$ cat config.mk
export PLATFORM = ihp-sg13g2
export DESIGN_NAME = ie_stack_seq
export DESIGN_NICKNAME = d
export VERILOG_FILES = /design/src/rtl/ie_stack_seq.sv
export SDC_FILE = /design/constraint.sdc
export NUM_CORES = 1
export LEC_CHECK = 0
export ABC_CLOCK_PERIOD_IN_PS = 2100
export BUFFER_PORTS_ARGS = -buffer_cell sg13g2_buf_2
export CAP_MARGIN = 20
export CELL_PAD_IN_SITES_DETAIL_PLACEMENT = 1
export CELL_PAD_IN_SITES_GLOBAL_PLACEMENT = 1
export CORE_MARGIN = 24
export CORE_UTILIZATION = 40
export CTS_BUF_LIST = sg13g2_buf_4 sg13g2_buf_8
export DETAILED_ROUTE_END_ITERATION = 10
export PLACE_DENSITY_LB_ADDON = 0.1
export SLEW_MARGIN = 20
export SYNTH_ARGS = -nofsm -noshare
export SYNTH_HDL_FRONTEND = slang
export SYNTH_SLANG_ARGS = --single-unit
$ cat constraint.sdc
create_clock -name clk -period 2.1 [get_ports clk]
set_input_delay 0.42 -clock clk [delete_from_list [all_inputs] [get_ports clk]]
set_output_delay 0.42 -clock clk [all_outputs]
set_load 0.01 [all_outputs]
$ cat src/rtl/ie_stack_seq.sv
// Stack push/pull sequencer: moves up to MAX_BYTES bytes to/from the stack page and owns sp.
// Latency: push len+1 cycles, pull len*(READ_LAT+1)+1 cycles to done; req_ready low while a transfer runs or sp_load is high.
// `STACK_WRAP_DETECT_EN adds a sticky stack_err output that flags sp wrap-around.
module ie_stack_seq #(
   parameter int         MAX_BYTES  = 3,
   parameter logic [7:0] STACK_PAGE = 8'h01,
   parameter int         READ_LAT   = 2,
   parameter logic [7:0] SP_RESET   = 8'hFF
) (
   input  logic                   clk,
   input  logic                   rst,
   input  logic                   req_valid,
   output logic                   req_ready,
   input  logic                   req_push,
   input  logic [2:0]             req_len,
   input  logic [8*MAX_BYTES-1:0] req_data,
   output logic [8*MAX_BYTES-1:0] rsp_data,
   output logic                   done,
   output logic                   busy,
   input  logic                   sp_load,
   input  logic [7:0]             sp_load_val,
   output logic [7:0]             sp,
   output logic [15:0]            mem_addr,
   output logic [7:0]             mem_data_out,
   output logic                   mem_write_en,
   output logic                   mem_read_en,
`ifdef STACK_WRAP_DETECT_EN
   output logic                   stack_err,
`endif
   input  logic [7:0]             mem_data_in
);
   localparam int         DW        = 8*MAX_BYTES;
   localparam logic [2:0] MAX_LEN   = 3'(MAX_BYTES);
   localparam logic [2:0] WAIT_LAST = 3'(READ_LAT - 1);

   typedef enum logic [2:0] {IDLE, PUSH, PULL_ISSUE, PULL_WAIT, FINISH} state_t;

   state_t        state;
   logic [2:0]    len_r;
   logic [2:0]    idx;
   logic [2:0]    wcnt;
   logic [DW-1:0] data_r;
   logic [2:0]    len_c;
   logic          accept;

   assign len_c     = (req_len > MAX_LEN) ? MAX_LEN : req_len;
   // FINISH counts as idle for new requests so back-to-back transfers lose no cycle.
   assign req_ready = ((state == IDLE) || (state == FINISH)) && !sp_load;
   assign accept    = req_valid && req_ready;

   always_ff @(posedge clk) begin
      if (!rst) begin
         state        <= IDLE;
         sp           <= SP_RESET;
         mem_addr     <= '0;
         mem_data_out <= '0;
         mem_write_en <= 1'b0;
         mem_read_en  <= 1'b0;
         done         <= 1'b0;
         busy         <= 1'b0;
         rsp_data     <= '0;
         len_r        <= '0;
         idx          <= '0;
         wcnt         <= '0;
         data_r       <= '0;
      end else begin
         mem_write_en <= 1'b0;
         mem_read_en  <= 1'b0;
         done         <= 1'b0;
         case (state)
            IDLE, FINISH: begin
               state <= IDLE;
               busy  <= 1'b0;
               if ((state == IDLE) && sp_load) begin
                  sp <= sp_load_val;
               end else if (accept) begin
                  busy   <= 1'b1;
                  len_r  <= len_c;
                  data_r <= req_data;
                  if (!req_push)
                     rsp_data <= '0;
                  // Bus outputs are registered, so the first byte is launched here.
                  if (len_c == 3'd0) begin
                     state <= FINISH;
                     done  <= 1'b1;
                  end else if (req_push) begin
                     state        <= PUSH;
                     idx          <= len_c - 3'd1;
                     mem_addr     <= {STACK_PAGE, sp};
                     mem_data_out <= 8'(req_data >> {len_c - 3'd1, 3'b000});
                     mem_write_en <= 1'b1;
                  end else begin
                     state       <= PULL_ISSUE;
                     idx         <= 3'd0;
                     mem_addr    <= {STACK_PAGE, sp + 8'd1};
                     mem_read_en <= 1'b1;
                  end
               end
            end
            PUSH: begin
               sp <= sp - 8'd1;
               if (idx == 3'd0) begin
                  state <= FINISH;
                  done  <= 1'b1;
               end else begin
                  idx          <= idx - 3'd1;
                  mem_addr     <= {STACK_PAGE, sp - 8'd1};
                  mem_data_out <= 8'(data_r >> {idx - 3'd1, 3'b000});
                  mem_write_en <= 1'b1;
               end
            end
            PULL_ISSUE: begin
               sp    <= sp + 8'd1;
               wcnt  <= 3'd0;
               state <= PULL_WAIT;
            end
            PULL_WAIT: begin
               if (wcnt == WAIT_LAST) begin
                  rsp_data <= rsp_data | (DW'(mem_data_in) << {idx, 3'b000});
                  if (idx == len_r - 3'd1) begin
                     state <= FINISH;
                     done  <= 1'b1;
                  end else begin
                     idx         <= idx + 3'd1;
                     mem_addr    <= {STACK_PAGE, sp + 8'd1};
                     mem_read_en <= 1'b1;
                     state       <= PULL_ISSUE;
                  end
               end else begin
                  wcnt <= wcnt + 3'd1;
               end
            end
            default: state <= IDLE;
         endcase
      end
   end

`ifdef STACK_WRAP_DETECT_EN
   always_ff @(posedge clk) begin
      if (!rst)
         stack_err <= 1'b0;
      else if ((state == IDLE) && sp_load)
         stack_err <= 1'b0;
      else if (((state == PUSH) && (sp == 8'h00)) || ((state == PULL_ISSUE) && (sp == 8'hFF)))
         stack_err <= 1'b1;
   end
`endif

endmodule

==> impl_metrics.xml <==
<?xml version="1.0" encoding="UTF-8"?>
<metrics>
  <group name="outcome">
    <metric name="run_status" unit="">complete, but fails checks</metric>
    <metric name="violations" unit="">max-fanout violations</metric>
  </group>
  <group name="timing">
    <metric name="worst_slew_margin_rel" unit="%">82.16</metric>
    <metric name="grt_setup_unrepaired" unit="">no</metric>
    <metric name="setup_viol" unit="">0</metric>
    <metric name="fin_tns_setup" unit="ns">0</metric>
    <metric name="fanout_violations" unit="">1</metric>
    <metric name="slew_violations" unit="">0</metric>
    <metric name="min_period_over_period" unit="%">78.99</metric>
    <metric name="layout_min_cycle_time" unit="ns">1.659</metric>
    <metric name="worst_hold_slack" unit="ns">0.2858</metric>
    <metric name="max_freq" unit="MHz">602.8</metric>
    <metric name="final_hold_viol_count" unit="">0</metric>
    <metric name="worstMarginPinSlew" unit="ns">0.4473</metric>
    <metric name="final.setup_skew" unit="ns">0.007213</metric>
  </group>
  <group name="cts">
    <metric name="cts_resized" unit="">0</metric>
    <metric name="cts-root-to-sink-buffers" unit="">2</metric>
    <metric name="postCtsSetupRepairBufs" unit="">0</metric>
    <metric name="worst_skew_pair.late_latency" unit="ns">0.24</metric>
    <metric name="cts_buffers" unit="">17</metric>
    <metric name="clock_pin_slew_reported_for_the_worst_setup_and_hold_paths_after_clock_tree_synthesis" unit="ns">0.03</metric>
    <metric name="clock_sinks" unit="">88</metric>
    <metric name="tritoncts" unit="">done</metric>
    <metric name="hold_buffers" unit="">0</metric>
    <metric name="root_buffer" unit="">sg13g2_buf_8</metric>
    <metric name="htree_levels" unit="">4</metric>
  </group>
  <group name="floorplanning">
    <metric name="die_h" unit="µm">199.8</metric>
    <metric name="start_util" unit="%">41.24</metric>
    <metric name="die_width" unit="µm">199.8</metric>
    <metric name="row_count" unit="">39</metric>
    <metric name="boundaryPins" unit="">109</metric>
    <metric name="floorplan.die_area" unit="µm²">39930</metric>
    <metric name="fp.coreArea" unit="µm²">22360</metric>
    <metric name="tap-cell-count" unit="">0</metric>
  </group>
  <group name="routing">
    <metric name="postRouteWirelength" unit="µm">22980</metric>
    <metric name="vias_per_cell" unit="">5.694</metric>
    <metric name="metal4RoutedLength" unit="µm">288</metric>
    <metric name="ant_nets" unit="">0</metric>
    <metric name="drt-pass1-iter-count" unit="">4</metric>
    <metric name="num_vias" unit="">4629</metric>
    <metric name="route.metal3.wl" unit="µm">10600</metric>
    <metric name="top_layer_used" unit="">Metal4</metric>
    <metric name="detail_route.wirelength.metal2" unit="µm">12100</metric>
    <metric name="post_drt_wl_per_cell" unit="µm">28.27</metric>
    <metric name="drt_first_iter_violations" unit="">282</metric>
    <metric name="drc" unit="">0</metric>
  </group>
  <group name="critical_path">
    <metric name="critical_path.cell_chain" unit="">nor2b_2 &gt; nand4_1 &gt; a221oi_1 &gt; or3_1 &gt; buf_1 &gt; o21ai_1 &gt; a21oi_2</metric>
    <metric name="worst-setup-path-type" unit="">register to register</metric>
    <metric name="r2r_end" unit="">mem_addr[7]$_SDFFE_PN0P_</metric>
    <metric name="worst_r2r_start" unit="">state[0]$_SDFFE_PN0P_</metric>
    <metric name="critPathCapture" unit="">mem_addr[7]$_SDFFE_PN0P_</metric>
    <metric name="cp.required" unit="ns">2.22</metric>
    <metric name="r2r_cells" unit="">7</metric>
    <metric name="critPathLaunch" unit="">state[0]$_SDFFE_PN0P_</metric>
    <metric name="critical_path.max_fanout" unit="">8</metric>
    <metric name="worst_setup_path_start_kind" unit="">register</metric>
    <metric name="cp_data_arrival_time" unit="ns">1.78</metric>
    <metric name="r2r_slack" unit="ns">0.44</metric>
    <metric name="worst_setup_path_end_kind" unit="">register</metric>
    <metric name="slowest_stage" unit="">sg13g2_dfrbpq_1</metric>
    <metric name="critical-path-max-stage-delay" unit="ns">0.26</metric>
  </group>
  <group name="synthesis">
    <metric name="ys_ff_latch" unit="">88</metric>
    <metric name="post_synth_main_area_contributors" unit="">sg13g2_dfrbpq_1 (47%), sg13g2_a21oi_1 (9.2%), sg13g2_nand2_1 (5.4%), sg13g2_o21ai_1 (5.2%), sg13g2_nor2_1 (4.6%)</metric>
    <metric name="synth.distinct_cells" unit="">37</metric>
    <metric name="ys_seq_area_share" unit="%">46.76</metric>
    <metric name="synth_most_common_cell" unit="">sg13g2_a21oi_1</metric>
    <metric name="synth_area_per_cell" unit="µm²">15.14</metric>
    <metric name="synthesis.area" unit="µm²">9221</metric>
    <metric name="synthesis.instances" unit="">609</metric>
    <metric name="post-synth-top-area-cell" unit="">sg13g2_dfrbpq_1</metric>
    <metric name="synth_ff_type" unit="">sg13g2_dfrbpq_1</metric>
    <metric name="synth_commonest_cells" unit="">sg13g2_a21oi_1 (94), sg13g2_dfrbpq_1 (88), sg13g2_nand2_1 (69)</metric>
    <metric name="synth.yosys.warnings" unit="">1</metric>
    <metric name="synth_top_area_share" unit="%">46.76</metric>
  </group>
  <group name="finish">
    <metric name="non_filler_cells_final" unit="">813</metric>
    <metric name="total_area_of_multi_input_combinational_cells" unit="µm²">4195</metric>
    <metric name="syn2layout_area_growth" unit="%">19.28</metric>
    <metric name="ff_latch_area" unit="µm²">4311</metric>
    <metric name="antenna_fix_cells" unit="">0</metric>
    <metric name="number_of_nets_in_the_final_layout" unit="">855</metric>
    <metric name="n_fill_cell" unit="">1635</metric>
    <metric name="layout-drive-gt1-share" unit="%">16.48</metric>
  </group>
  <group name="placement">
    <metric name="place_hpwl" unit="µm">18500</metric>
    <metric name="placed_cells_incl_taps" unit="">788</metric>
    <metric name="placement.io_buffers" unit="">101</metric>
    <metric name="gp_congestion" unit="">0.5377</metric>
  </group>
  <group name="grt">
    <metric name="grt_pass1_wl" unit="µm">35520</metric>
    <metric name="first_global_vias" unit="">5079</metric>
    <metric name="grt_antenna_before_repair" unit="">0</metric>
    <metric name="grt_use_total" unit="%">7.909</metric>
    <metric name="grt_max_degree" unit="">17</metric>
    <metric name="grt-ovfl-total" unit="">0</metric>
  </group>
  <group name="worst_hold_path">
    <metric name="timing.hold.worst.class" unit="">register to register</metric>
  </group>
  <group name="run">
    <metric name="max-cap-violations" unit="">0</metric>
  </group>
  <group name="power">
    <metric name="p_leak" unit="nW">675.3</metric>
    <metric name="fin_total_pwr" unit="W">0.004044</metric>
    <metric name="worst_ir_drop_vdd" unit="µV">11340</metric>
    <metric name="total_power_per_unit_cell_area" unit="nW/µm²">367.6</metric>
  </group>
</metrics>
## per-stage QoR
| step | area [µm²] | setup slack (ns) | utilization, % |
|---|---|---|---|
| finish | 11000 | 0.4412 | 49.19 |
| global route | 11000 | 0.2916 | 49.19 |
| CTS | 11000 | 0.4397 | 49.19 |
| detailed placement | 10550 | 0.4348 | 47.20 |
| global placement | 10550 | 0.4930 | 47.20 |
| floorplan | 9896 | 0.7275 | - |
## routing by layer
metal	vias to the layer above	track usage (%)
Metal1	2469	-
Metal2	2111	19.09
Metal3	49	13.16
Metal4	0	0
Metal5	-	0
## how the worst min path moves through the flow
stage,cells after the start,endpoint,startpoint
6_report,2,rsp_data[2]$_SDFFE_PN0P_,rsp_data[2]$_SDFFE_PN0P_
5_1_grt,2,rsp_data[15]$_SDFFE_PN0P_,rsp_data[15]$_SDFFE_PN0P_
4_1_cts,2,rsp_data[21]$_SDFFE_PN0P_,rsp_data[21]$_SDFFE_PN0P_
3_5_place_dp,2,rsp_data[21]$_SDFFE_PN0P_,rsp_data[21]$_SDFFE_PN0P_
3_3_place_gp,2,rsp_data[21]$_SDFFE_PN0P_,rsp_data[21]$_SDFFE_PN0P_
2_1_floorplan,2,data_r[0]$_SDFFE_PN0P_,data_r[0]$_SDFFE_PN0P_
## layout by cell type (no fill, tap or decap), types with 13 or more instances in the layout
cell type,netlist,routed
sg13g2_dfrbpq_1,88,88
sg13g2_nor2_1,58,58
sg13g2_a22oi_1,21,21
sg13g2_nor2b_1,21,21
sg13g2_a221oi_1,13,13
sg13g2_nor3_1,13,13
sg13g2_buf_2,9,102
sg13g2_a21oi_1,94,94
sg13g2_tiehi,1,88
sg13g2_buf_8,5,17
sg13g2_o21ai_1,53,53
sg13g2_buf_1,46,47
sg13g2_nand2_1,69,69
sg13g2_inv_1,17,25
## layout make-up
| type | count | share of cell area (%) |
|---|---|---|
| Clock buffer | 17 | 3.646 |
| Clock inverter | 8 | 0.3959 |
| Inverter | 17 | 0.8413 |
| Multi-Input combinational cell | 439 | 38.14 |
| Sequential cell | 88 | 39.19 |
| Tie cell | 95 | 6.269 |
| Timing Repair Buffer | 149 | 11.51 |
## critical path, delay by kind of cell (launching register included)
| family | cells | cell delay (ns) |
|---|---|---|
| AO/OA/AOI/OAI | 3 | 0.42 |
| buffers and inverters | 1 | 0.20 |
| flip-flops | 1 | 0.26 |
| AND/OR/NAND/NOR | 3 | 0.66 |
## sequential cells by signal, indices dropped and copies added, names as in the netlist
name          flops
busy              1
data_r           24
done              1
idx               3
len_r             2
mem_addr          9
mem_data_out      8
mem_read_en       1
mem_write_en      1
rsp_data         24
sp                8
state             3
wcnt              3
## power by group
group / switching (W) / total [W] / internal [W]
registers: 0.0000565 / 0.00244 / 0.00238
clock network: 0.000441 / 0.00104 / 0.000601
logic: 0.000343 / 0.000563 / 0.000220
total: 0.000840 / 0.00404 / 0.00320
## cells by family (layout without fill, tap and decap cells)
family	count (synthesis)	count (layout)	synth area share (%)
AO/OA/AOI/OAI	193	193	20.67
XOR/XNOR	14	14	2.204
buffers and inverters	80	191	7.596
flip-flops	88	88	46.76
multiplexers	10	10	1.968
other	2	95	0.1574
AND/OR/NAND/NOR	222	222	20.64
No activity file was read; power rests on OpenSTA's default activity.
